The PDK used here is ASAP7 with modified .lib files: the timing, capacitance and power values were changed, while the .lef, .gds and wire RC files are unchanged. All results below are for the modified .lib, and differ from what the original PDK gives.

<file path="src/rtl/uart_pkg.sv">
// Shared types and constants for the parametrised UART transmitter.
// Optional parity support is enabled by defining UART_TX_PARITY_EN.
package uart_pkg;

    localparam int DATA_BITS_MIN = 5;
    localparam int DATA_BITS_MAX = 9;
    localparam int CLK_DIV_MIN   = 2;

    // Wide enough to index any legal payload bit
    localparam int IDX_W = $clog2(DATA_BITS_MAX);

`ifdef UART_TX_PARITY_EN
    localparam int PARITY_BITS = 1;
    typedef enum logic [2:0] {IDLE, START, DATA, PARITY, STOP} state_e;
`else
    localparam int PARITY_BITS = 0;
    typedef enum logic [1:0] {IDLE, START, DATA, STOP} state_e;
`endif

    // Frame length in bit periods: start + payload + optional parity + stop bits
    function automatic int frame_bit_periods(input int data_bits, input int stop_bits);
        return 1 + data_bits + PARITY_BITS + stop_bits;
    endfunction

endpackage

</file>
<file path="src/rtl/uart_baud_gen.sv">
// Bit-period timer: counts clk cycles while a frame is running and
// pulses bit_tick on the last cycle of every bit period.
module uart_baud_gen
    import uart_pkg::*;
#(
    parameter int CLK_DIV = 434
) (
    input  logic clk,
    input  logic reset,
    input  logic run,
    output logic bit_tick
);

    localparam int CNT_W = (CLK_DIV >= CLK_DIV_MIN) ? $clog2(CLK_DIV) : 1;
    localparam logic [CNT_W-1:0] CNT_LAST = CNT_W'(CLK_DIV - 1);

    logic [CNT_W-1:0] cnt_q;
    logic [CNT_W-1:0] cnt_d;

    assign bit_tick = run && (cnt_q == CNT_LAST);

    // Next count: held at zero when idle, wraps at the end of each bit period
    always_comb begin
        cnt_d = cnt_q;
        if (!run || bit_tick) begin
            cnt_d = '0;
        end else begin
            cnt_d = cnt_q + 1'b1;
        end
    end

    // Counter register
    always_ff @(posedge clk or posedge reset) begin
        if (reset) begin
            cnt_q <= '0;
        end else begin
            cnt_q <= cnt_d;
        end
    end

endmodule

</file>
<file path="src/rtl/uart_tx_param.sv">
// Parametrised UART transmitter with valid/ready input handshake and a
// registered serial output. Define UART_TX_PARITY_EN to insert a parity bit
// (even, or odd when PARITY_ODD=1) between the payload and the stop bits.
module uart_tx_param
    import uart_pkg::*;
#(
    parameter int DATA_BITS  = 8,
    parameter int CLK_DIV    = 434,
    parameter int STOP_BITS  = 1,
    parameter int PARITY_ODD = 0
) (
    input  logic                 clk,
    input  logic                 reset,
    input  logic                 tx_valid,
    input  logic [DATA_BITS-1:0] tx_data,
    output logic                 tx_ready,
    output logic                 tx,
    output logic                 busy
);

    if (DATA_BITS < DATA_BITS_MIN || DATA_BITS > DATA_BITS_MAX) begin : g_bad_data_bits
        $error("uart_tx_param: DATA_BITS must be within 5..9");
    end
    if (CLK_DIV < CLK_DIV_MIN) begin : g_bad_clk_div
        $error("uart_tx_param: CLK_DIV must be at least 2");
    end
    if (STOP_BITS != 1 && STOP_BITS != 2) begin : g_bad_stop_bits
        $error("uart_tx_param: STOP_BITS must be 1 or 2");
    end
    if (PARITY_ODD != 0 && PARITY_ODD != 1) begin : g_bad_parity_odd
        $error("uart_tx_param: PARITY_ODD must be 0 or 1");
    end
    if (frame_bit_periods(DATA_BITS, STOP_BITS) > frame_bit_periods(DATA_BITS_MAX, 2)) begin : g_bad_frame
        $error("uart_tx_param: frame longer than the largest legal frame");
    end

    localparam logic [IDX_W-1:0] LAST_IDX  = IDX_W'(DATA_BITS - 1);
    localparam logic             STOP_LAST = 1'(STOP_BITS - 1);
    localparam logic             PODD      = 1'(PARITY_ODD);

    state_e                 state_q, state_d;
    logic [DATA_BITS-1:0]   shift_q, shift_d;
    logic [IDX_W-1:0]       idx_q, idx_d;
    logic                   stop_q, stop_d;
    logic                   tx_q, tx_d;
    logic                   bit_tick;
`ifdef UART_TX_PARITY_EN
    logic                   parity_q, parity_d;
`endif

    uart_baud_gen #(
        .CLK_DIV (CLK_DIV)
    ) u_baud (
        .clk      (clk),
        .reset    (reset),
        .run      (state_q != IDLE),
        .bit_tick (bit_tick)
    );

    assign tx_ready = (state_q == IDLE);
    assign busy     = (state_q != IDLE);
    assign tx       = tx_q;

    // Frame sequencing: next state, shift register and the next serial bit
    always_comb begin
        state_d  = state_q;
        shift_d  = shift_q;
        idx_d    = idx_q;
        stop_d   = stop_q;
        tx_d     = tx_q;
`ifdef UART_TX_PARITY_EN
        parity_d = parity_q;
`endif
        case (state_q)
            IDLE: begin
                tx_d = 1'b1;
                if (tx_valid) begin
                    state_d  = START;
                    shift_d  = tx_data;
                    idx_d    = '0;
                    stop_d   = 1'b0;
                    tx_d     = 1'b0;
`ifdef UART_TX_PARITY_EN
                    parity_d = (^tx_data) ^ PODD;
`endif
                end
            end
            START: begin
                if (bit_tick) begin
                    state_d = DATA;
                    tx_d    = shift_q[0];
                end
            end
            DATA: begin
                if (bit_tick) begin
                    if (idx_q == LAST_IDX) begin
`ifdef UART_TX_PARITY_EN
                        state_d = PARITY;
                        tx_d    = parity_q;
`else
                        state_d = STOP;
                        tx_d    = 1'b1;
`endif
                    end else begin
                        // shift_q[1] becomes the new LSB after the shift
                        shift_d = shift_q >> 1;
                        idx_d   = idx_q + 1'b1;
                        tx_d    = shift_q[1];
                    end
                end
            end
`ifdef UART_TX_PARITY_EN
            PARITY: begin
                if (bit_tick) begin
                    state_d = STOP;
                    tx_d    = 1'b1;
                end
            end
`endif
            STOP: begin
                tx_d = 1'b1;
                if (bit_tick) begin
                    if (stop_q == STOP_LAST) begin
                        state_d = IDLE;
                    end else begin
                        stop_d = 1'b1;
                    end
                end
            end
            default: begin
                state_d = IDLE;
                tx_d    = 1'b1;
            end
        endcase
    end

    // State and datapath registers; reset aborts any frame and idles the line
    always_ff @(posedge clk or posedge reset) begin
        if (reset) begin
            state_q  <= IDLE;
            shift_q  <= '0;
            idx_q    <= '0;
            stop_q   <= 1'b0;
            tx_q     <= 1'b1;
`ifdef UART_TX_PARITY_EN
            parity_q <= 1'b0;
`endif
        end else begin
            state_q  <= state_d;
            shift_q  <= shift_d;
            idx_q    <= idx_d;
            stop_q   <= stop_d;
            tx_q     <= tx_d;
`ifdef UART_TX_PARITY_EN
            parity_q <= parity_d;
`endif
        end
    end

endmodule

</file>
<file path="config.mk">
export PLATFORM = asap7
export DESIGN_NAME = uart_tx_param
export DESIGN_NICKNAME = d
export VERILOG_FILES = /design/src/rtl/uart_pkg.sv /design/src/rtl/uart_baud_gen.sv /design/src/rtl/uart_tx_param.sv
export SDC_FILE = /design/constraint.sdc
export NUM_CORES = 1
export LEC_CHECK = 0
export BUFFER_PORTS_ARGS = -buffer_cell BUFx2_ASAP7_75t_R
export CORE_UTILIZATION = 63
export CORNER = WC
export CTS_CLUSTER_SIZE = 25
export DETAILED_ROUTE_END_ITERATION = 6
export GPL_ROUTABILITY_DRIVEN = 1
export GPL_TIMING_DRIVEN = 1
export HOLD_SLACK_MARGIN = 2.0
export PLACE_DENSITY_LB_ADDON = 0.3
export SLEW_MARGIN = 20
export SYNTH_ARGS = -nofsm -noshare
export SYNTH_HDL_FRONTEND = slang
export SYNTH_SLANG_ARGS = --single-unit
export WC_NLDM_LIB_FILES = /design/modified/asap7sc7p5t_AO_RVT_SS_nldm_211120.lib /design/modified/asap7sc7p5t_INVBUF_RVT_SS_nldm_220122.lib /design/modified/asap7sc7p5t_OA_RVT_SS_nldm_211120.lib /design/modified/asap7sc7p5t_SIMPLE_RVT_SS_nldm_211120.lib /design/modified/asap7sc7p5t_SEQ_RVT_SS_nldm_220123.lib
</file>
<file path="constraint.sdc">
# times in ps, capacitances in fF
create_clock -name clk -period 930 [get_ports clk]
set_input_delay 93 -clock clk [delete_from_list [all_inputs] [get_ports clk]]
set_output_delay 93 -clock clk [all_outputs]
set_load 1 [all_outputs]
</file>
<file path="asap7_excerpts/config.mk">
# From asap7/config.mk (excerpt)
# The design's config.mk overrides what is set with ?=.
export DONT_USE_CELLS          = *x1p*_ASAP7* *xp*_ASAP7*
export DONT_USE_CELLS          += SDF* ICG*
export MIN_ROUTING_LAYER       ?= M2
export MIN_CLK_ROUTING_LAYER   ?= M4
export MAX_ROUTING_LAYER       ?= M7
</file>
<file path="asap7_excerpts/tech.lef">
# From asap7/lef/asap7_tech_1x_201209.lef (excerpt)
LAYER M1
  TYPE ROUTING ;
  DIRECTION VERTICAL ;
  PITCH 0.036 ;
  WIDTH 0.018 ;
END M1
LAYER M2
  TYPE ROUTING ;
  DIRECTION HORIZONTAL ;
  WIDTH 0.018 ;
  PITCH 0.045 0.036 ;
END M2
LAYER M3
  TYPE ROUTING ;
  DIRECTION VERTICAL ;
  PITCH 0.036 ;
  WIDTH 0.018 ;
END M3
LAYER M4
  TYPE ROUTING ;
  DIRECTION HORIZONTAL ;
  PITCH 0.048 ;
  WIDTH 0.024 ;
END M4
LAYER M5
  TYPE ROUTING ;
  DIRECTION VERTICAL ;
  PITCH 0.048 ;
  WIDTH 0.024 ;
END M5
LAYER M6
  TYPE ROUTING ;
  DIRECTION HORIZONTAL ;
  PITCH 0.064 ;
  WIDTH 0.032 ;
END M6
LAYER M7
  TYPE ROUTING ;
  DIRECTION VERTICAL ;
  PITCH 0.064 ;
  WIDTH 0.032 ;
  TYPE ROUTING ;
  DIRECTION VERTICAL ;
END M7
# From asap7/lef/asap7sc7p5t_28_R_1x_220121a.lef (excerpt)
SITE asap7sc7p5t
  CLASS CORE ;
  SIZE 0.054 BY 0.270 ;
END asap7sc7p5t
</file>
<file path="asap7_excerpts/setRC.tcl">
# From asap7/setRC.tcl (excerpt)
# Resistance in kohm and capacitance in fF, per um of wire. Final timing uses extracted values instead.
set_layer_rc -layer M2 -resistance 4.62311E-02 -capacitance 1.84542E-01
set_layer_rc -layer M3 -resistance 3.63251E-02 -capacitance 1.53955E-01
set_layer_rc -layer M4 -resistance 2.03083E-02 -capacitance 1.89434E-01
set_layer_rc -layer M5 -resistance 1.93005E-02 -capacitance 1.71593E-01
set_layer_rc -layer M6 -resistance 1.18619E-02 -capacitance 1.76146E-01
set_layer_rc -layer M7 -resistance 1.25311E-02 -capacitance 1.47030E-01
set_wire_rc -signal -resistance 3.23151E-02 -capacitance 1.73323E-01
set_wire_rc -clock -resistance 5.13971E-02 -capacitance 1.44549E-01
</file>
<file path="asap7_excerpts/modified/cells.lib">
/* modified .lib: these are not the original PDK's values */
/* Excerpt of the modified library that the flow read. It holds, for a selection of cell families,
   the type with the most total area after synthesis of the first run. It also covers part of the
   worst setup path after synthesis of the first run. Some of that path's arcs have their delay
   table, with only the index points near the path's slews and loads. Where several tables fit an
   arc's edges, the slowest sets its delay; tables that set no delay on this path are left out. The
   other tables are samples, cut to their first index points. Units and nominal conditions, the same
   in each file, are given once. Everything else is left out. */
/* /design/modified/asap7sc7p5t_AO_RVT_SS_nldm_211120.lib (modified) */
library (asap7sc7p5t_AO_RVT_SS_nldm_211120) {
  delay_model : table_lookup;
  capacitive_load_unit (1,ff);
  leakage_power_unit : "1pW";
  time_unit : "1ps";
  voltage_unit : "1V";
  input_threshold_pct_fall : 50;
  input_threshold_pct_rise : 50;
  nom_voltage : 0.63;
  output_threshold_pct_fall : 50;
  output_threshold_pct_rise : 50;
  slew_lower_threshold_pct_fall : 10;
  slew_lower_threshold_pct_rise : 10;
  slew_upper_threshold_pct_fall : 90;
  slew_upper_threshold_pct_rise : 90;
  lu_table_template (delay_template_7x7_x1) {
    variable_1 : input_net_transition;
    variable_2 : total_output_net_capacitance;
  }
  cell (AOI21x1_ASAP7_75t_R) {
    area : 0.11664;
    leakage_power () {
      value : 3074.91;
    }
    pin (Y) {
      direction : output;
      function : "(!A1 * !B) + (!A2 * !B)";
      max_capacitance : 23.04;
      timing () {
        related_pin : "A1";
        timing_sense : negative_unate;
        timing_type : combinational;
        cell_rise (delay_template_7x7_x1) {
          index_1 ("5, 10");
          index_2 ("0.36, 0.72, 1.44");
          values ( \
            "9.51516, 11.4571, 15.1963", \
            "10.4544, 12.4105, 16.2038" \
          );
        }
      }
    }
    pin (A1) {
      direction : input;
      capacitance : 1.07063;
      rise_capacitance : 1.06164;
      fall_capacitance : 1.07063;
    }
    pin (A2) {
      direction : input;
      capacitance : 0.920766;
      rise_capacitance : 0.920766;
      fall_capacitance : 0.918427;
    }
    pin (B) {
      direction : input;
      capacitance : 1.109;
      rise_capacitance : 1.109;
      fall_capacitance : 1.10681;
    }
  }
}
/* /design/modified/asap7sc7p5t_INVBUF_RVT_SS_nldm_220122.lib (modified) */
library (asap7sc7p5t_INVBUF_RVT_SS_nldm_211120) {
  lu_table_template (delay_template_7x7_x1) {
    variable_1 : input_net_transition;
    variable_2 : total_output_net_capacitance;
  }
  cell (BUFx2_ASAP7_75t_R) {
    area : 0.0729;
    leakage_power () {
      value : 3790.66;
    }
    pin (Y) {
      direction : output;
      function : "A";
      max_capacitance : 92.16;
    }
    pin (A) {
      direction : input;
      capacitance : 0.339355;
      rise_capacitance : 0.339355;
      fall_capacitance : 0.339271;
    }
  }
  cell (BUFx6f_ASAP7_75t_R) {
    area : 0.1458;
    pin (Y) {
      direction : output;
      function : "A";
      max_capacitance : 184.32;
      timing () {
        related_pin : "A";
        timing_sense : positive_unate;
        timing_type : combinational;
        cell_fall (delay_template_7x7_x1) {
          index_1 ("20, 40, 80");
          index_2 ("2.88, 5.76, 11.52");
          values ( \
            "32.2652, 36.0556, 42.3787", \
            "39.9715, 43.7877, 50.0777", \
            "51.3192, 55.4224, 62.0876" \
          );
        }
      }
    }
    pin (A) {
      direction : input;
      capacitance : 0.749891;
      rise_capacitance : 0.749891;
      fall_capacitance : 0.749073;
    }
  }
  cell (INVx1_ASAP7_75t_R) {
    area : 0.04374;
    leakage_power () {
      value : 975.878;
    }
    pin (Y) {
      direction : output;
      function : "!A";
      max_capacitance : 46.08;
      timing () {
        related_pin : "A";
        timing_sense : negative_unate;
        timing_type : combinational;
        cell_rise (delay_template_7x7_x1) {
          index_1 ("5, 10, 20");
          index_2 ("0.72, 1.44, 2.88");
          values ( \
            "12.42, 18.2791, 29.8484", \
            "14.6319, 20.5314, 32.1139", \
            "19.0125, 25.036, 36.6445" \
          );
        }
      }
    }
    pin (A) {
      direction : input;
      capacitance : 0.555615;
      rise_capacitance : 0.555615;
      fall_capacitance : 0.554988;
    }
  }
}
/* /design/modified/asap7sc7p5t_OA_RVT_SS_nldm_211120.lib (modified) */
library (asap7sc7p5t_OA_RVT_SS_nldm_211120) {
  lu_table_template (delay_template_7x7_x1) {
    variable_1 : input_net_transition;
    variable_2 : total_output_net_capacitance;
  }
  cell (OAI21x1_ASAP7_75t_R) {
    area : 0.11664;
    leakage_power () {
      value : 3131.1;
    }
    pin (Y) {
      direction : output;
      function : "(!A1 * !A2) + (!B)";
      max_capacitance : 46.08;
      timing () {
        related_pin : "A1";
        timing_sense : negative_unate;
        timing_type : combinational;
        cell_rise (delay_template_7x7_x1) {
          index_1 ("5, 10, 20");
          index_2 ("0.72, 1.44");
          values ( \
            "14.961, 19.5904", \
            "16.3577, 20.9651", \
            "19.3529, 23.972" \
          );
        }
      }
    }
    pin (A1) {
      direction : input;
      capacitance : 0.719768;
      rise_capacitance : 0.719768;
      fall_capacitance : 0.712936;
    }
    pin (A2) {
      direction : input;
      capacitance : 0.612057;
      rise_capacitance : 0.612057;
      fall_capacitance : 0.610749;
    }
    pin (B) {
      direction : input;
      capacitance : 0.817292;
      rise_capacitance : 0.816648;
      fall_capacitance : 0.817292;
    }
  }
}
/* /design/modified/asap7sc7p5t_SIMPLE_RVT_SS_nldm_211120.lib (modified) */
library (asap7sc7p5t_SIMPLE_RVT_SS_nldm_211120) {
  lu_table_template (delay_template_7x7_x1) {
    variable_1 : input_net_transition;
    variable_2 : total_output_net_capacitance;
  }
  power_lut_template (power_template_7x7_x1) {
    variable_1 : input_transition_time;
    variable_2 : total_output_net_capacitance;
  }
  cell (AND2x4_ASAP7_75t_R) {
    area : 0.1458;
    pin (Y) {
      direction : output;
      function : "(A * B)";
      max_capacitance : 184.32;
      timing () {
        related_pin : "B";
        timing_sense : positive_unate;
        timing_type : combinational;
        cell_rise (delay_template_7x7_x1) {
          index_1 ("20, 40");
          index_2 ("2.88, 5.76");
          values ( \
            "26.3174, 30.9685", \
            "31.4309, 36.0729" \
          );
        }
      }
    }
    pin (A) {
      direction : input;
      capacitance : 0.676497;
      rise_capacitance : 0.676497;
      fall_capacitance : 0.662619;
    }
    pin (B) {
      direction : input;
      capacitance : 0.64956;
      rise_capacitance : 0.649177;
      fall_capacitance : 0.64956;
    }
  }
  cell (AND4x1_ASAP7_75t_R) {
    area : 0.10206;
    leakage_power () {
      value : 2434.78;
    }
    pin (Y) {
      direction : output;
      function : "(A * B * C * D)";
      max_capacitance : 46.08;
      internal_power () {
        related_pin : "D";
        rise_power (power_template_7x7_x1) {
          index_1 ("5, 10");
          index_2 ("0.72, 1.44, 2.88");
          values ( \
            "0.145834, 0.14987, 0.155123", \
            "0.142544, 0.1462, 0.151541" \
          );
        }
      }
    }
    pin (A) {
      direction : input;
      capacitance : 0.392673;
      rise_capacitance : 0.392206;
      fall_capacitance : 0.392673;
    }
    pin (B) {
      direction : input;
      capacitance : 0.362768;
      rise_capacitance : 0.362768;
      fall_capacitance : 0.356514;
    }
    pin (C) {
      direction : input;
      capacitance : 0.360189;
      rise_capacitance : 0.360189;
      fall_capacitance : 0.352847;
    }
    pin (D) {
      direction : input;
      capacitance : 0.373802;
      rise_capacitance : 0.373802;
      fall_capacitance : 0.365509;
    }
  }
  cell (NAND2x1_ASAP7_75t_R) {
    area : 0.08748;
    leakage_power () {
      value : 2213.18;
    }
    pin (Y) {
      direction : output;
      function : "(!A) + (!B)";
      max_capacitance : 46.08;
      timing () {
        related_pin : "A";
        timing_sense : negative_unate;
        timing_type : combinational;
        cell_rise (delay_template_7x7_x1) {
          index_1 ("5, 10");
          index_2 ("0.72, 1.44, 2.88");
          values ( \
            "12.9827, 17.0994, 25.1592", \
            "14.4088, 18.5608, 26.6541" \
          );
        }
      }
      internal_power () {
        related_pin : "B";
        rise_power (power_template_7x7_x1) {
          index_1 ("5, 10");
          index_2 ("0.72, 1.44, 2.88");
          values ( \
            "0.195091, 0.201193, 0.205632", \
            "0.187079, 0.194719, 0.200011" \
          );
        }
      }
    }
    pin (A) {
      direction : input;
      capacitance : 0.795413;
      rise_capacitance : 0.795413;
      fall_capacitance : 0.767481;
    }
    pin (B) {
      direction : input;
      capacitance : 0.795022;
      rise_capacitance : 0.794943;
      fall_capacitance : 0.795022;
    }
  }
  cell (NOR2x1_ASAP7_75t_R) {
    area : 0.08748;
    leakage_power () {
      value : 3597.73;
    }
    pin (Y) {
      direction : output;
      function : "(!A * !B)";
      max_capacitance : 46.08;
    }
    pin (A) {
      direction : input;
      capacitance : 0.846185;
      rise_capacitance : 0.821783;
      fall_capacitance : 0.846185;
    }
    pin (B) {
      direction : input;
      capacitance : 0.860089;
      rise_capacitance : 0.860089;
      fall_capacitance : 0.858538;
    }
  }
  cell (NOR2x2_ASAP7_75t_R) {
    area : 0.1458;
    pin (Y) {
      direction : output;
      function : "(!A * !B)";
      max_capacitance : 92.16;
      timing () {
        related_pin : "B";
        timing_sense : negative_unate;
        timing_type : combinational;
        cell_rise (delay_template_7x7_x1) {
          index_1 ("20, 40, 80");
          index_2 ("1.44, 2.88");
          values ( \
            "16.8449, 21.6951", \
            "20.9501, 27.3476", \
            "25.918, 34.5247" \
          );
        }
      }
    }
    pin (A) {
      direction : input;
      capacitance : 1.62912;
      rise_capacitance : 1.58269;
      fall_capacitance : 1.62912;
    }
    pin (B) {
      direction : input;
      capacitance : 1.7345;
      rise_capacitance : 1.7345;
      fall_capacitance : 1.73223;
    }
  }
  cell (OR3x1_ASAP7_75t_R) {
    area : 0.08748;
    leakage_power () {
      value : 3244.7;
    }
    pin (Y) {
      direction : output;
      function : "(A) + (B) + (C)";
      max_capacitance : 46.08;
    }
    pin (A) {
      direction : input;
      capacitance : 0.52172;
      rise_capacitance : 0.52172;
      fall_capacitance : 0.521017;
    }
    pin (B) {
      direction : input;
      capacitance : 0.485358;
      rise_capacitance : 0.479094;
      fall_capacitance : 0.485358;
    }
    pin (C) {
      direction : input;
      capacitance : 0.485853;
      rise_capacitance : 0.477365;
      fall_capacitance : 0.485853;
    }
  }
  cell (OR5x1_ASAP7_75t_R) {
    area : 0.11664;
    pin (Y) {
      direction : output;
      function : "(A) + (B) + (C) + (D) + (E)";
      max_capacitance : 46.08;
      timing () {
        related_pin : "E";
        timing_sense : positive_unate;
        timing_type : combinational;
        cell_fall (delay_template_7x7_x1) {
          index_1 ("10, 20, 40");
          index_2 ("1.44, 2.88, 5.76");
          values ( \
            "81.2628, 92.7977, 111.385", \
            "83.2185, 94.73, 113.343", \
            "86.3905, 97.9325, 116.523" \
          );
        }
      }
    }
    pin (A) {
      direction : input;
      capacitance : 0.458905;
      rise_capacitance : 0.458905;
      fall_capacitance : 0.456927;
    }
    pin (B) {
      direction : input;
      capacitance : 0.413002;
      rise_capacitance : 0.407078;
      fall_capacitance : 0.413002;
    }
    pin (C) {
      direction : input;
      capacitance : 0.411534;
      rise_capacitance : 0.403822;
      fall_capacitance : 0.411534;
    }
    pin (D) {
      direction : input;
      capacitance : 0.41275;
      rise_capacitance : 0.403666;
      fall_capacitance : 0.41275;
    }
    pin (E) {
      direction : input;
      capacitance : 0.448086;
      rise_capacitance : 0.438063;
      fall_capacitance : 0.448086;
    }
  }
  cell (TIEHIx1_ASAP7_75t_R) {
    area : 0.04374;
    leakage_power () {
      value : 1.87334;
    }
    pin (H) {
      direction : output;
      function : "1";
    }
  }
  cell (XNOR2x1_ASAP7_75t_R) {
    area : 0.17496;
    leakage_power () {
      value : 8043.18;
    }
    pin (Y) {
      direction : output;
      function : "(A * B) + (!A * !B)";
      max_capacitance : 46.08;
      timing () {
        related_pin : "B";
        timing_sense : positive_unate;
        timing_type : combinational;
        when : "A";
        cell_rise (delay_template_7x7_x1) {
          index_1 ("20, 40");
          index_2 ("0.72, 1.44");
          values ( \
            "36.7736, 40.5369", \
            "42.3587, 46.081" \
          );
        }
      }
    }
    pin (A) {
      direction : input;
      capacitance : 1.12841;
      rise_capacitance : 1.11873;
      fall_capacitance : 1.12841;
    }
    pin (B) {
      direction : input;
      capacitance : 1.13556;
      rise_capacitance : 1.13089;
      fall_capacitance : 1.13556;
    }
  }
}
/* /design/modified/asap7sc7p5t_SEQ_RVT_SS_nldm_220123.lib (modified) */
library (asap7sc7p5t_SEQ_RVT_SS_nldm_220123) {
  lu_table_template (delay_template_7x7) {
    variable_1 : input_net_transition;
    variable_2 : total_output_net_capacitance;
  }
  power_lut_template (passive_power_template_7x1) {
    variable_1 : input_transition_time;
  }
  cell (DFFASRHQNx1_ASAP7_75t_R) {
    area : 0.37908;
    leakage_power () {
      value : 9770.71;
    }
    pin (QN) {
      direction : output;
      function : "IQN";
      max_capacitance : 46.08;
      timing () {
        related_pin : "CLK";
        timing_sense : non_unate;
        timing_type : rising_edge;
        cell_fall (delay_template_7x7) {
          index_1 ("5, 10");
          index_2 ("0.72, 1.44");
          values ( \
            "99.6282, 111.226", \
            "101.9, 113.524" \
          );
        }
      }
    }
    pin (CLK) {
      direction : input;
      capacitance : 0.299448;
      rise_capacitance : 0.299448;
      fall_capacitance : 0.299043;
      internal_power () {
        when : "(!D * !RESETN * !SETN * !QN)";
        rise_power (passive_power_template_7x1) {
          index_1 ("5, 10, 20");
          values ( \
            "0.231372, 0.229659, 0.226945" \
          );
        }
      }
    }
    pin (D) {
      direction : input;
      capacitance : 0.36419;
      rise_capacitance : 0.36419;
      fall_capacitance : 0.359968;
    }
    pin (RESETN) {
      direction : input;
      capacitance : 0.485777;
      rise_capacitance : 0.485777;
      fall_capacitance : 0.483736;
    }
    pin (SETN) {
      direction : input;
      capacitance : 0.708223;
      rise_capacitance : 0.708223;
      fall_capacitance : 0.707871;
    }
    ff (IQN,IQNN) {
      clear : "!SETN";
      clocked_on : "CLK";
      next_state : "!D";
      preset : "!RESETN";
    }
  }
}
</file>
The following results are with the modified .lib, not the original.
; ---- Word level (Yosys, flattened, before mapping)
; Index checks and enable logic that the tools add are counted.
[classes]
add_sub_neg = 2
n_eq_ne = 12
n_mux = 25
n_reduce_logical = 11
[op_table]
columns = operator, n
row1 = 8-bit 2-to-1 mux, 3
row2 = 8-bit case mux with 2 select lines, 1
row3 = 2-bit 2-to-1 mux, 6
row4 = 4-bit 2-to-1 mux, 3
row5 = "9-bit by 1-bit adder with 9-bit output, second input constant", 1
row6 = "9-bit == test, second input constant", 1
row7 = 9-bit 2-to-1 mux, 1
row8 = "2-bit != test, second input constant", 4
row9 = 2-bit case mux with 4 select lines, 1
row10 = 4-bit case mux with 2 select lines, 1
row11 = 1-bit 2-to-1 mux, 7
row12 = "2-bit by 1-bit != test with 1-bit output, second input constant", 3
row13 = 6-bit AND reduction, 1
row14 = 2-bit nonzero test, 3
row15 = "4-bit by 1-bit adder with 4-bit output, second input constant", 1
row16 = "2-bit == test, second input constant", 2
row17 = "4-bit by 3-bit == test with 1-bit output, second input constant", 1
row18 = 1-bit case mux with 4 select lines, 1
row19 = 4-bit AND reduction, 1
row20 = 3-bit AND reduction, 1
row21 = "2-bit by 1-bit == test with 1-bit output, second input constant", 1
row22 = 2-bit logical NOT, 1
row23 = 1-bit case mux with 2 select lines, 1
row24 = 2-bit AND reduction, 1
row25 = 3 further kinds, 3
[totals]
ff_bits = 25
input_bits = 11
output_inout_bits = 3

; ---- Longest topological paths before layout
; Gate-level depths: netlist of the first run.
[logic_depth]
depth_word = 4
ltp_mapped = 7
depth_no_buf = 5

; ---- Hierarchy
; Synthesis of the first run repeated with hierarchy kept, for this count alone.
[unflattened]
cells_unflattened = 150
area_unflattened_um2 = 21.301
[by_module_without_submodules]
columns = module, n_inst, cells_each, area_per_inst_um2, seq_area_each_um2
row1 = uart_tx_param, 1, 98, 14.084, 5.686
row2 = uart_baud_gen, 1, 52, 7.217, 3.412

; ---- Worst setup path before layout of the first run
; Ideal clock, no wire load.
[synth_path]
path_type = register to register
startpoint = register u_baud.cnt_q[0]
endpoint = register u_baud.cnt_q[8]
setup_ps = 40.5
arrival_ps = 383.6
setup_slack_ps = 506.0
path_stages_with_launch = 7
path_buffers = 1
synth_period_minus_slack_ps = 424.0
path_cell_list = DFFASRHQNx1 > BUFx6f > OR5x1 > OR3x1 > NOR2x2 > XNOR2x1 > AND2x4
[synth_between]
elab_chain_len = 4
[synth_rtl]
columns = item, line_no
row1 = "start, declared", uart_baud_gen.sv:17  ; logic [CNT_W-1:0] cnt_q;
row2 = "start signal, assigned", uart_baud_gen.sv:37  ; cnt_q <= cnt_d;
row3 = "parallel branches: the longest is 3 deep, another holds 9-bit by 1-bit adder with 9-bit output", --
row4 = 9-bit 2-to-1 mux *, uart_baud_gen.sv:25  ; if (!run || bit_tick) begin
row5 = net u_baud.cnt_d[8], uart_baud_gen.sv:18  ; logic [CNT_W-1:0] cnt_d;
; Mark *: on every way through the listed nets, which the timed path passes.
; A chain may end at the register's enable or synchronous reset.

; ---- Worst setup path after layout of the first run
[layout_path]
startpoint = register state_q[0]
endpoint = output busy
[layout_between]
elab_chain_len = 1
[layout_rtl]
columns = item, line_no
row1 = "start, declared", uart_tx_param.sv:41  ; state_e state_q, state_d;
row2 = "start signal, assigned", uart_tx_param.sv:149  ; state_q <= state_d;
row3 = 2-bit nonzero test, uart_tx_param.sv:61  ; assign busy = (state_q != IDLE);
row4 = "end, declared", uart_tx_param.sv:18  ; output logic busy
; Every way passes these cells.

; ---- Cells and area after synthesis of the first run, for the excerpt's cell types
[synth_cells_by_type]
columns = cell, n, area_um2
row1 = DFFASRHQNx1, 24, 9.098
row2 = NAND2x1, 13, 1.137
row3 = AND4x1, 10, 1.021
row4 = BUFx2, 12, 0.875
row5 = OR3x1, 10, 0.875
row6 = AOI21x1, 7, 0.816
row7 = OAI21x1, 6, 0.700
row8 = INVx1, 12, 0.525
row9 = NOR2x1, 3, 0.262
row10 = XNOR2x1, 1, 0.175
row11 = AND2x4, 1, 0.146
row12 = BUFx6f, 1, 0.146
row13 = NOR2x2, 1, 0.146
row14 = OR5x1, 1, 0.117
row15 = TIEHIx1, 1, 0.044
row16 = types not in the excerpt (13), 41, 4.199
row17 = total, 144, 20.281

; ---- Slew, load and delay along the worst setup path after synthesis of the first run
; Ideal clock, no wire load.
[synth_path_start]
path_type = register to register
launch_clock_arrival_ps = 0.0
[synth_path_arcs]
columns = cell, arc, edge_in_out, input_slew_ps, output_load_fF, cell_delay_ps, t_out_ps
row1 = DFFASRHQNx1, CLK -> QN, rise -> fall, 0.0, 0.75, 97.8, 97.8
row2 = BUFx6f, A -> Y, fall -> fall, 43.9, 3.44, 41.8, 139.7
row3 = OR5x1, E -> Y, fall -> fall, 15.8, 2.10, 87.7, 227.3
row4 = OR3x1, C -> Y, fall -> fall, 42.6, 3.01, 67.5, 294.9
row5 = NOR2x2, B -> Y, fall -> rise, 43.5, 1.61, 22.1, 317.0
row6 = XNOR2x1, B -> Y, rise -> rise, 30.4, 0.65, 39.3, 356.3
row7 = AND2x4, B -> Y, rise -> rise, 39.4, 0.36, 27.2, 383.6
[synth_capture]
arrival_ps = 383.6
t_required_ps = 889.5
setup_slack_ps = 506.0

The following results are with the modified .lib, not the original.
==> results.json, run 1 <==
{
  "dp_slack_ps": 465,
  "synth.area.top_cells": "DFFASRHQNx1 45%, NAND2x1 5.6%, AND4x1 5.0%, AND3x1 4.3%, BUFx2 4.3%",
  "final_cells": 210,
  "postCtsHoldBufs": 0,
  "seqPwrFrac_pct": 61.5,
  "dieArea_sq_um": 58.9,
  "ys_seq_area_share_pct": 44.9,
  "nets": 183,
  "wl_per_cell_um": 1.57,
  "fillCellCount": 152,
  "required_ps": 837,
  "final.setup.worst_slack_ps": 424,
  "synth_area_leader_cell": "DFFASRHQNx1",
  "pwr-share-comb_pct": 9.1,
  "gp_congestion": 0.506,
  "htreeDepth": 1,
  "fin_crit_sh_pct": 54.4,
  "startpoint_type": "register",
  "cts_buffer_depth": 2,
  "clk_pin_slew_ps": 52,
  "synth_compound_area_share_pct": 16.5,
  "cts.sinks": 24,
  "rows": 20,
  "cts-resized-gates": 0,
  "grt_pass1_wl_um": 550,
  "wl_um": 330,
  "period_needed_ps": 506,
  "p_per_area_nw_per_um2": 1320,
  "p_switching_uw": 6.27,
  "die_h_um": 7.67,
  "num_io_pins": 14,
  "diodes": 0,
  "area_growth_pct": 11.7,
  "ys_ff_latch": 24,
  "finClkSkew_ps": 7.05,
  "drtPass1Iterations": 3,
  "grt.total_usage_pct": 7.30,
  "clkPwrFrac_pct": 29.4,
  "crit_start": "state_q[0]$_DFFE_PP0P_",
  "numCtsBuffers": 3,
  "end_kind": "output pin",
  "cp_data_arrival_time_ps": 413,
  "synth_cell_types": 28,
  "grt_max_degree": 25,
  "tightest_slew_ps": 223,
  "ir_worst_vdd_v": 0.00119,
  "cts_setup_buffers": 0,
  "hpwl_um": 251,
  "swShare_pct": 21.0,
  "worstSetupPathType": "register to output pin",
  "synth.avg_cell_area_sq_um": 0.141,
  "grt_setup_unrepaired": "false",
  "synth-xor-area-share_pct": 2.44,
  "fmax_ghz": 1.98,
  "outcome": "completed",
  "drc": 0,
  "synth_comb_area_leader": "simple AND/OR/NAND/NOR gates",
  "synth_cells": 144,
  "reg2reg_from": "state_q[0]$_DFFE_PP0P_",
  "hp-class": "primary input to register",
  "p_leak_uw": 0.478,
  "synth_warnings": 1,
  "yosys.area_share.adder_pct": 0,
  "path_max_fanout": 18,
  "portBuffers": 13,
  "clk_latency_ps": 73,
  "min_from": "tx_data[7]",
  "setup_violations": 0,
  "routed_via_density": 6.54,
  "core-area_sq_um": 30.3,
  "yosys.area_share.simple_pct": 28.0,
  "internal_power_uw": 23.1,
  "syn_area_sq_um": 20.3,
  "relSlewSlack_pct": 30.3,
  "grt_pass1_vias": 1220,
  "vias": 1374,
  "cts_tree": "built",
  "drv_slew": 0,
  "drive_above_1_share_pct": 21.2,
  "dp.cells": 207,
  "finalPower_uw": 29.8,
  "root_buffer": "BUFx2",
  "ant_nets": 0,
  "start_util_pct": 66.9,
  "grt-ovfl-total": 0,
  "final_hold_viol_count": 0,
  "synth_top_area_share_pct": 44.9,
  "setup-tns-final_ps": 0,
  "drtIter0Drc": 33,
  "max_cap_viol_count": 0,
  "fp.dieW_um": 7.67
}
-- stage by stage --
step | instance area, sq um | util, % | hold WS, ps
finish | 22.7 | 74.7 | 30.9
global route | 22.7 | 74.7 | 23.8
CTS | 22.7 | 74.7 | 31.1
detailed placement | 22.4 | 74.0 | 96.9
global placement | 22.4 | 74.0 | 95.4
floorplan | 21.3 | - | 90.2
-- flip-flops by register name, indices dropped and copies added (netlist names) --
register / cells
u_baud.cnt_q: 9
tx: 1
idx_q: 4
shift_q: 8
state_q: 2
-- cells by family after synthesis --
family,Yosys count
buffers and inverters,26
xor gates and xnor gates,3
AOI/OAI and AO/OA,30
and+or+nand+nor,60
DFF,24
other,1
-- cell usage in the layout (no fill, tap or decap) --
cell,n
XNOR2x2,1
OAI21x1,6
INVx1,12
BUFx6f,1
AO21x1,8
AND3x1,10
OR5x1,1
AND2x2,6
AOI21x1,7
XNOR2x1,1
BUFx2,16
OA21x2,3
AND2x4,1
DFFASRHQNx1,24
OR2x2,3
AO32x1,2
AND4x1,10
AOI211x1,2
TIEHIx1,24
NOR2x1,3
OR3x1,10
OA211x2,2
NAND2x2,1
NOR2x2,1
NAND3x1,1
XOR2x2,1
NAND2x1,13
-- synthesized netlist by cell type --
| cell type | number |
|---|---|
| DFFASRHQNx1 | 24 |
| NAND2x1 | 13 |
| BUFx2 | 12 |
| INVx1 | 12 |
| AND3x1 | 10 |
| AND4x1 | 10 |
| OR3x1 | 10 |
| AO21x1 | 8 |
| AOI21x1 | 7 |
| AND2x2 | 6 |
| OAI21x1 | 6 |
| NOR2x1 | 3 |
| OA21x2 | 3 |
| OR2x2 | 3 |
| AO32x1 | 2 |
| AOI211x1 | 2 |
| OA211x2 | 2 |
| AND2x4 | 1 |
| BUFx3 | 1 |
| BUFx6f | 1 |
| NAND2x2 | 1 |
| NAND3x1 | 1 |
| NOR2x2 | 1 |
| OR5x1 | 1 |
| TIEHIx1 | 1 |
| XNOR2x1 | 1 |
| XNOR2x2 | 1 |
| XOR2x2 | 1 |
-- per-layer routing --
layer / up-vias / wire length (um) / track usage [%]
M7: - / 0 / 0
M5: 0 / 11 / 2.89
M2: 743 / 113 / 16.6
M6: 0 / 0 / 0
M3: 106 / 165 / 14.4
M1: 513 / - / -
M4: 12 / 39 / 1.98
-- worst max-delay path: stages, from the launching register on --
cell,delay (ps)
DFFASRHQNx1,207
AND2x2,70
INVx1,25
BUFx2,35
-- worst paths after layout --
kind	to	slack, ps	cells past startpoint
setup / recovery	busy	424	3
hold / removal	shift_q[7]$_DFFE_PP0P_	31	2
setup reg to reg	tx$_DFFE_PP1P_	456	4
hold reg to reg	shift_q[0]$_DFFE_PP0P_	96	1
max in group asynchronous	tx$_DFFE_PP1P_	838	3
min in group asynchronous	shift_q[7]$_DFFE_PP0P_	38	3
-- power groups by stage --
stage / registers, uW / logic, uW / clock network, uW
finish: 18.3 / 2.72 / 8.76
global route: 18.3 / 2.86 / 9.65
CTS: 18.3 / 2.69 / 8.94
detailed placement: 19.0 / 2.68 / 0
global placement: 19.0 / 2.65 / 0
floorplan: 19.0 / 1.59 / 0
-- final cells by class --
class	instances	area [sq um]	share of cell area, %
multi-input combinational	93	9.51	42.0
sequential	24	9.10	40.2
tap	40	1.17	5.15
timing repair buffer	14	1.09	4.83
tie	24	1.05	4.63
inverter	12	0.525	2.32
clock buffer	3	0.219	0.965
(Power assumes the default switching activity.)
==> run 2: changes to the inputs <==
- ABC_AREA: not set -> 1
- CORE_UTILIZATION: 63 -> 55
- clock period: 930 -> 450 ps (I/O delays scaled with it)
The following results are with the modified .lib, not the original.
==> run 2 against run 1 <==
Sequential power grew to 4.5 times the previous value. Worst hold slack lost 20 ps. Routed wire length grew 15%. Critical endpoint is now shift_q[0]$_DFFE_PP0P_.
==> results.json, run 2 <==
{
  "die_h_um": 9.02,
  "drt-m2-wl_um": 169,
  "synthArstFlopShare_pct": 100,
  "numCtsBuffers": 3,
  "ir_worst_vdd_v": 0.00280,
  "top_regs": "u_baud.cnt_q x9, shift_q x8, idx_q x4",
  "seqPwrFrac_pct": 29.8,
  "grt_setup_unrepaired": "false",
  "synth.area.top_cells": "DFFASRHQNx1 34%, OAI21x1 12%, NAND2x1 11%, NAND3x1 10%, NAND2x2 7.0%",
  "r2r_slack_ps": 37,
  "ys_ff_latch": 24,
  "setup_violations": 0,
  "nets": 242,
  "synth_flop_cell": "DFFASRHQNx1",
  "hold_path_depth": 5,
  "fin_crit_sh_pct": 91.8,
  "core-area_sq_um": 47.0,
  "fin_hold_ws_ps": 11.4,
  "grt_pass1_vias": 1536,
  "drtIter0Drc": 21,
  "cts_buffer_depth": 2,
  "crit_slowest_cell": "DFFASRHQNx1",
  "synth_area_leader_cell": "DFFASRHQNx1",
  "htreeDepth": 1,
  "gp_congestion": 0.494,
  "final_common_cell": "NAND2x1",
  "dieArea_sq_um": 81.4,
  "grt-ovfl-total": 0,
  "start_util_pct": 57.7,
  "required_ps": 495,
  "ys_seq_area_share_pct": 33.5,
  "internal_power_uw": 167,
  "synth_most_common_cell": "NAND2x1",
  "path_delay_family": "flip-flops",
  "critical_path_depth": 6,
  "yosys-top-cells-count": "34 x NAND2x1, 28 x OAI21x1, 25 x INVx1",
  "fp.dieW_um": 9.02,
  "p_leak_uw": 0.505,
  "portBuffers": 13,
  "wl_per_cell_um": 1.35,
  "startpoint_type": "register",
  "root_buffer": "BUFx2",
  "diodes": 0,
  "area_growth_pct": 8.76,
  "synth_warnings": 1,
  "ant_nets": 0,
  "drive_above_1_share_pct": 20.9,
  "wl_um": 378,
  "regArea_sq_um": 9.10,
  "pwr-share-comb_pct": 61.7,
  "crit_start": "state_q[0]$_DFFE_PP0P_",
  "largest_reg_flops": 9,
  "setup-tns-final_ps": 0,
  "hp-class": "primary input to register",
  "synth_cells": 200,
  "reg2reg_from": "state_q[0]$_DFFE_PP0P_",
  "cts_tree": "built",
  "end_kind": "register",
  "r2r_cells": 6,
  "clk_latency_ps": 74,
  "swShare_pct": 39.6,
  "max_cap_viol_count": 0,
  "num_io_pins": 14,
  "syn_area_sq_um": 27.1,
  "drc": 0,
  "relSlewSlack_pct": 36.2,
  "clkPwrFrac_pct": 8.5,
  "routed_via_density": 5.77,
  "critPathMostFrequentCell": "NAND2x2",
  "critPathCapture": "shift_q[0]$_DFFE_PP0P_",
  "cts.sinks": 24,
  "layout_common_cells": "34 x NAND2x1, 28 x OAI21x1, 25 x INVx1",
  "wl_m3_um": 174,
  "cp_data_arrival_time_ps": 458,
  "regToRegEndpoint": "shift_q[0]$_DFFE_PP0P_",
  "rows": 25,
  "synth.avg_cell_area_sq_um": 0.136,
  "p_per_area_nw_per_um2": 9410,
  "clk_pin_slew_ps": 56,
  "fillCellCount": 266,
  "grt_max_degree": 25,
  "grt_pass1_wl_um": 674,
  "hpwl_um": 293,
  "regMostFlops": "u_baud.cnt_q",
  "path_max_fanout": 11,
  "multi_input_area_sq_um": 14.7,
  "path_buf_inv": 1,
  "period_needed_ps": 413,
  "fmax_ghz": 2.42,
  "tightest_slew_ps": 204,
  "finClkSkew_ps": 5.78,
  "p_switching_uw": 110,
  "crit_chain": "INVx3, NOR2x2, OAI21x1, NAND2x2, NAND3x1, NAND2x2",
  "synth_top_area_share_pct": 33.5,
  "m4_wirelength_um": 26,
  "synth_cell_types": 21,
  "slowest_delay_ps": 171,
  "cts_setup_buffers": 0,
  "vias": 1615,
  "grt.total_usage_pct": 6.49,
  "drv_slew": 0,
  "worstSetupPathType": "register to register",
  "drtPass1Iterations": 2,
  "final_hold_viol_count": 0,
  "outcome": "completed"
}
[run 2: cell count changes after synthesis, sizes merged, moves of 9 or more]
cell	delta
OR3	-9
INV	+16
NAND2	+33
NAND3	+16
AND4	-10
OAI21	+22
[run 2: cell families after synthesis]
kind of cell | Yosys count | share of synthesized area [%]
flip-flops | 24 | 33.5
AND/OR/NAND/NOR | 95 | 38.7
other | 1 | 0.161
buffers and inverters | 43 | 11.9
AO/OA/AOI/OAI | 37 | 15.7
[run 2: how the worst min path moves through the flow]
stage	from	to	slack (ps)
after detailed placement	reset	u_baud.cnt_q[2]$_DFF_PP0_	85
after CTS	tx_data[3]	shift_q[3]$_DFFE_PP0P_	7
after floorplan	tx_data[7]	shift_q[7]$_DFFE_PP0P_	63
final	tx_data[3]	shift_q[3]$_DFFE_PP0P_	11
after global routing	tx_data[3]	shift_q[3]$_DFFE_PP0P_	4
after global placement	reset	u_baud.cnt_q[4]$_DFF_PP0_	84
[run 2: power by group through the flow]
stage	registers (uW)	logic [uW]	clock network, uW
after global placement	84.4	171	0
after floorplan	80.0	191	0
after global routing	84.2	181	25.9
after detailed placement	84.3	172	0
final	82.8	171	23.6
after CTS	83.0	172	24.7
[run 2: metal layers]
metal | GRT usage [%] | share of wire [%] | vias to the layer above
M1 | - | - | 657
M2 | 16.4 | 45 | 889
M3 | 11.9 | 46 | 59
M4 | 1.61 | 6.9 | 10
M5 | 1.80 | 2.1 | 0
M6 | 0 | 0 | 0
M7 | 0 | 0 | -
[run 2: per-stage QoR]
stage / worst slack [ps] / cell area (sq um) / power [uW] / instances / util (%)
3_5_place_dp: 41.0 / 29.0 / 256 / 274 / 61.7
4_1_cts: 37.2 / 29.5 / 280 / 280 / 62.7
5_1_grt: 15.6 / 29.5 / 291 / 280 / 62.7
2_1_floorplan: 74.8 / 28.1 / 271 / 223 / -
6_report: 37.1 / 29.5 / 278 / 280 / 62.7
3_3_place_gp: 44.1 / 29.0 / 255 / 274 / 61.7
[run 2: layout make-up]
class / count / share of cell area, %
Clock buffer: 4 / 1.14
Inverter: 28 / 4.35
Multi-Input combinational cell: 132 / 50.0
Sequential cell: 24 / 30.8
Tap cell: 50 / 4.94
Tie cell: 24 / 3.56
Timing Repair Buffer: 18 / 5.19
[run 2: repair_timing]
item | in CTS | in global routing
hold buffers | 2 | 0
endpoints found under the setup margin | 0 | 0
resized for setup | 0 | 0
hold endpoints to repair | 25 | 0
[run 2: tightest hold or removal path: cells and delay by family]
family / cells / cell delay [ps]
buf+inv: 1 / 26
simple gates: 3 / 44
compound gates: 1 / 12
==> run 3: changes to the inputs <==
- CORE_UTILIZATION: 55 -> 54
- SYNTH_HIERARCHICAL: not set -> 1
- SYNTH_MINIMUM_KEEP_SIZE: not set -> 0
The following results are with the modified .lib, not the original.
==> run 3 against run 2 <==
Highest routed layer unchanged. Flip-flop and latch count is the same. Largest cell class unchanged. Final cell count shrank 1.8%. Sequential power shrank 14%. Largest power group unchanged.
==> results.json, run 3 <==
{
  "outcome": "completed",
  "numCtsBuffers": 3,
  "cts_tree": "built",
  "ir_worst_vdd_v": 0.00137,
  "path_max_fanout": 6,
  "setup_violations": 0,
  "cp_data_arrival_time_ps": 483,
  "grt_pass1_wl_um": 672,
  "die_h_um": 8.99,
  "final.setup.worst_slack_ps": 15.9,
  "hold_path_depth": 5,
  "grt_setup_unrepaired": "false",
  "required_ps": 499,
  "top_regs": "u_baud/cnt_q x9, shift_q x8, idx_q x4",
  "gp_congestion": 0.537,
  "cts_buffer_depth": 2,
  "hpwl_um": 318,
  "fin_crit_sh_pct": 96.5,
  "p_leak_uw": 0.664,
  "htreeDepth": 1,
  "vias": 1634,
  "regMostFlops": "u_baud/cnt_q",
  "routed_via_density": 5.94,
  "fmax_ghz": 2.30,
  "synth_top_area_share_pct": 34.4,
  "drc": 0,
  "diodes": 0,
  "finClkSkew_ps": 7.34,
  "end_kind": "register",
  "fp.dieW_um": 8.99,
  "cts.sinks": 24,
  "period_needed_ps": 434,
  "synth_warnings": 33,
  "synth.avg_cell_area_sq_um": 0.148,
  "clk_latency_ps": 75,
  "reg2reg_from": "state_q[1]$_DFFE_PP0P_",
  "clk_pin_slew_ps": 61,
  "r2r_slack_ps": 16,
  "grt.total_usage_pct": 6.49,
  "regToRegEndpoint": "shift_q[3]$_DFFE_PP0P_",
  "yosys-top-cells-count": "24 x DFFASRHQNx1, 24 x NAND2x1, 18 x OAI21x1",
  "drive_above_1_share_pct": 32.4,
  "grt-ovfl-total": 0,
  "synth_flop_cell": "DFFASRHQNx1",
  "core-area_sq_um": 47.0,
  "start_util_pct": 56.2,
  "min_from": "tx_data[0]",
  "wl_per_cell_um": 1.43,
  "synth_area_leader_cell": "DFFASRHQNx1",
  "drtPass1Iterations": 4,
  "rows": 25,
  "root_buffer": "BUFx2",
  "worstSetupPathType": "register to register",
  "p_per_area_nw_per_um2": 5900,
  "r2r_cells": 10,
  "max_cap_viol_count": 0,
  "ant_nets": 0,
  "largest_reg_flops": 9,
  "grt_max_degree": 20,
  "tightest_slew_ps": 221,
  "drtIter0Drc": 23,
  "syn_area_sq_um": 26.4,
  "final_hold_viol_count": 0,
  "regArea_sq_um": 9.10,
  "wl_um": 392,
  "portBuffers": 13,
  "ys_ff_latch": 24,
  "final_cells": 275,
  "area_growth_pct": 18.0,
  "num_io_pins": 14,
  "holdPathEnd": "shift_q[0]$_DFFE_PP0P_",
  "synth_cell_types": 29,
  "drv_slew": 0,
  "dieArea_sq_um": 80.9,
  "fillCellCount": 244,
  "startpoint_type": "register",
  "synth.area.top_cells": "DFFASRHQNx1 34%, NAND2x1 7.9%, OAI21x1 7.9%, NAND3x1 7.3%, NAND2x2 6.1%",
  "ys_seq_area_share_pct": 34.4,
  "synthArstFlopShare_pct": 100,
  "relSlewSlack_pct": 31.1,
  "multi_input_area_sq_um": 14.8,
  "grt_pass1_vias": 1561,
  "dp_slack_ps": 13.2,
  "fin_util_pct": 66.3,
  "hp-class": "primary input to register",
  "dp.cells": 266,
  "nets": 237,
  "layout_common_cells": "24 x NAND2x1, 24 x DFFASRHQNx1, 24 x TIEHIx1",
  "synth_cells": 178
}
-- run 3: cell types whose count changed after synthesis, sizes merged, moves of 2 or more --
cell | previous run | this run
XOR2 | 0 | 3
NAND2 | 47 | 35
AND3 | 11 | 4
BUF | 15 | 10
NOR2 | 10 | 15
AO21 | 2 | 11
AND2 | 9 | 4
OAI21 | 28 | 18
AOI21 | 7 | 11
INV | 28 | 21
NAND3 | 17 | 14
NOR3 | 0 | 2
-- run 3: repair_timing --
item	CTS	global route
endpoints found under the setup margin	0	7
setup buffers	0	1
endpoints found under the hold margin	10	1
hold buffers	2	1
gates resized for setup	0	2
-- run 3: cell type report --
class | instances | share of cell area [%]
Clock buffer | 4 | 1.08
Inverter | 21 | 3.65
Multi-Input combinational cell | 121 | 47.5
Sequential cell | 24 | 29.2
Tap cell | 50 | 4.68
Tie cell | 24 | 3.37
Timing Repair Buffer | 31 | 10.6
-- run 3: power breakdown --
part / total [uW] / internal [uW] / switching [uW]
registers: 71.4 / 61.3 / 9.93
logic: 88.3 / 53.1 / 34.7
clock network: 24.2 / 12.2 / 12.0
total: 184 / 127 / 56.6
-- run 3: cells by family (layout without fill, tap and decap cells) --
family                 after synthesis  count (layout)  share of synthesized area (%)
buffers and inverters               31              56                           10.2
AO/OA/AOI/OAI                       43              43                           18.3
AND/OR/NAND/NOR                     74              74                           34.3
other                                2              24                          0.331
flip-flops                          24              24                           34.4
XOR/XNOR                             4               4                           2.48
-- run 3: metrics by stage --
stage	instance area, sq um	total power (uW)	hold WS, ps	TNS, ps
global route	31.2	190	2.60	0
finish	31.2	184	1.46	0
CTS	30.8	184	3.01	0
detailed placement	30.3	160	77.5	0
global placement	30.3	158	76.4	0
floorplan	27.7	150	34.5	-384
-- run 3: worst max-delay path by stage --
stage                           start                     end  slack (ps)
2_1_floorplan  state_q[1]$_DFFE_PP0P_  shift_q[6]$_DFFE_PP0P_         -46
4_1_cts        state_q[1]$_DFFE_PP0P_    idx_q[1]$_DFFE_PP0P_           4
6_report       state_q[1]$_DFFE_PP0P_  shift_q[3]$_DFFE_PP0P_          16
5_1_grt        state_q[1]$_DFFE_PP0P_  shift_q[3]$_DFFE_PP0P_         0.5
3_3_place_gp   state_q[1]$_DFFE_PP0P_    idx_q[1]$_DFFE_PP0P_          24
3_5_place_dp   state_q[1]$_DFFE_PP0P_  shift_q[6]$_DFFE_PP0P_          13
-- run 3: worst max-delay path, cell delays in order (launching register included) --
cell and delay (ps):
DFFASRHQNx1 124, AND2x2 47, INVx5 22, AND2x4 28
NAND3x2 18, NOR2x2 31, INVx5 17, OAI21x1 24
BUFx3 51, AO21x1 33, NAND2x2 13
-- run 3: routing by layer --
metal  vias up  track usage (%)  routed length, um
M7           -                0                  0
M1         632                -                  -
M2         941             14.3                146
M3          52             13.9                213
M5           0             1.48                  6
M6           0                0                  0
M4           9             1.68                 25
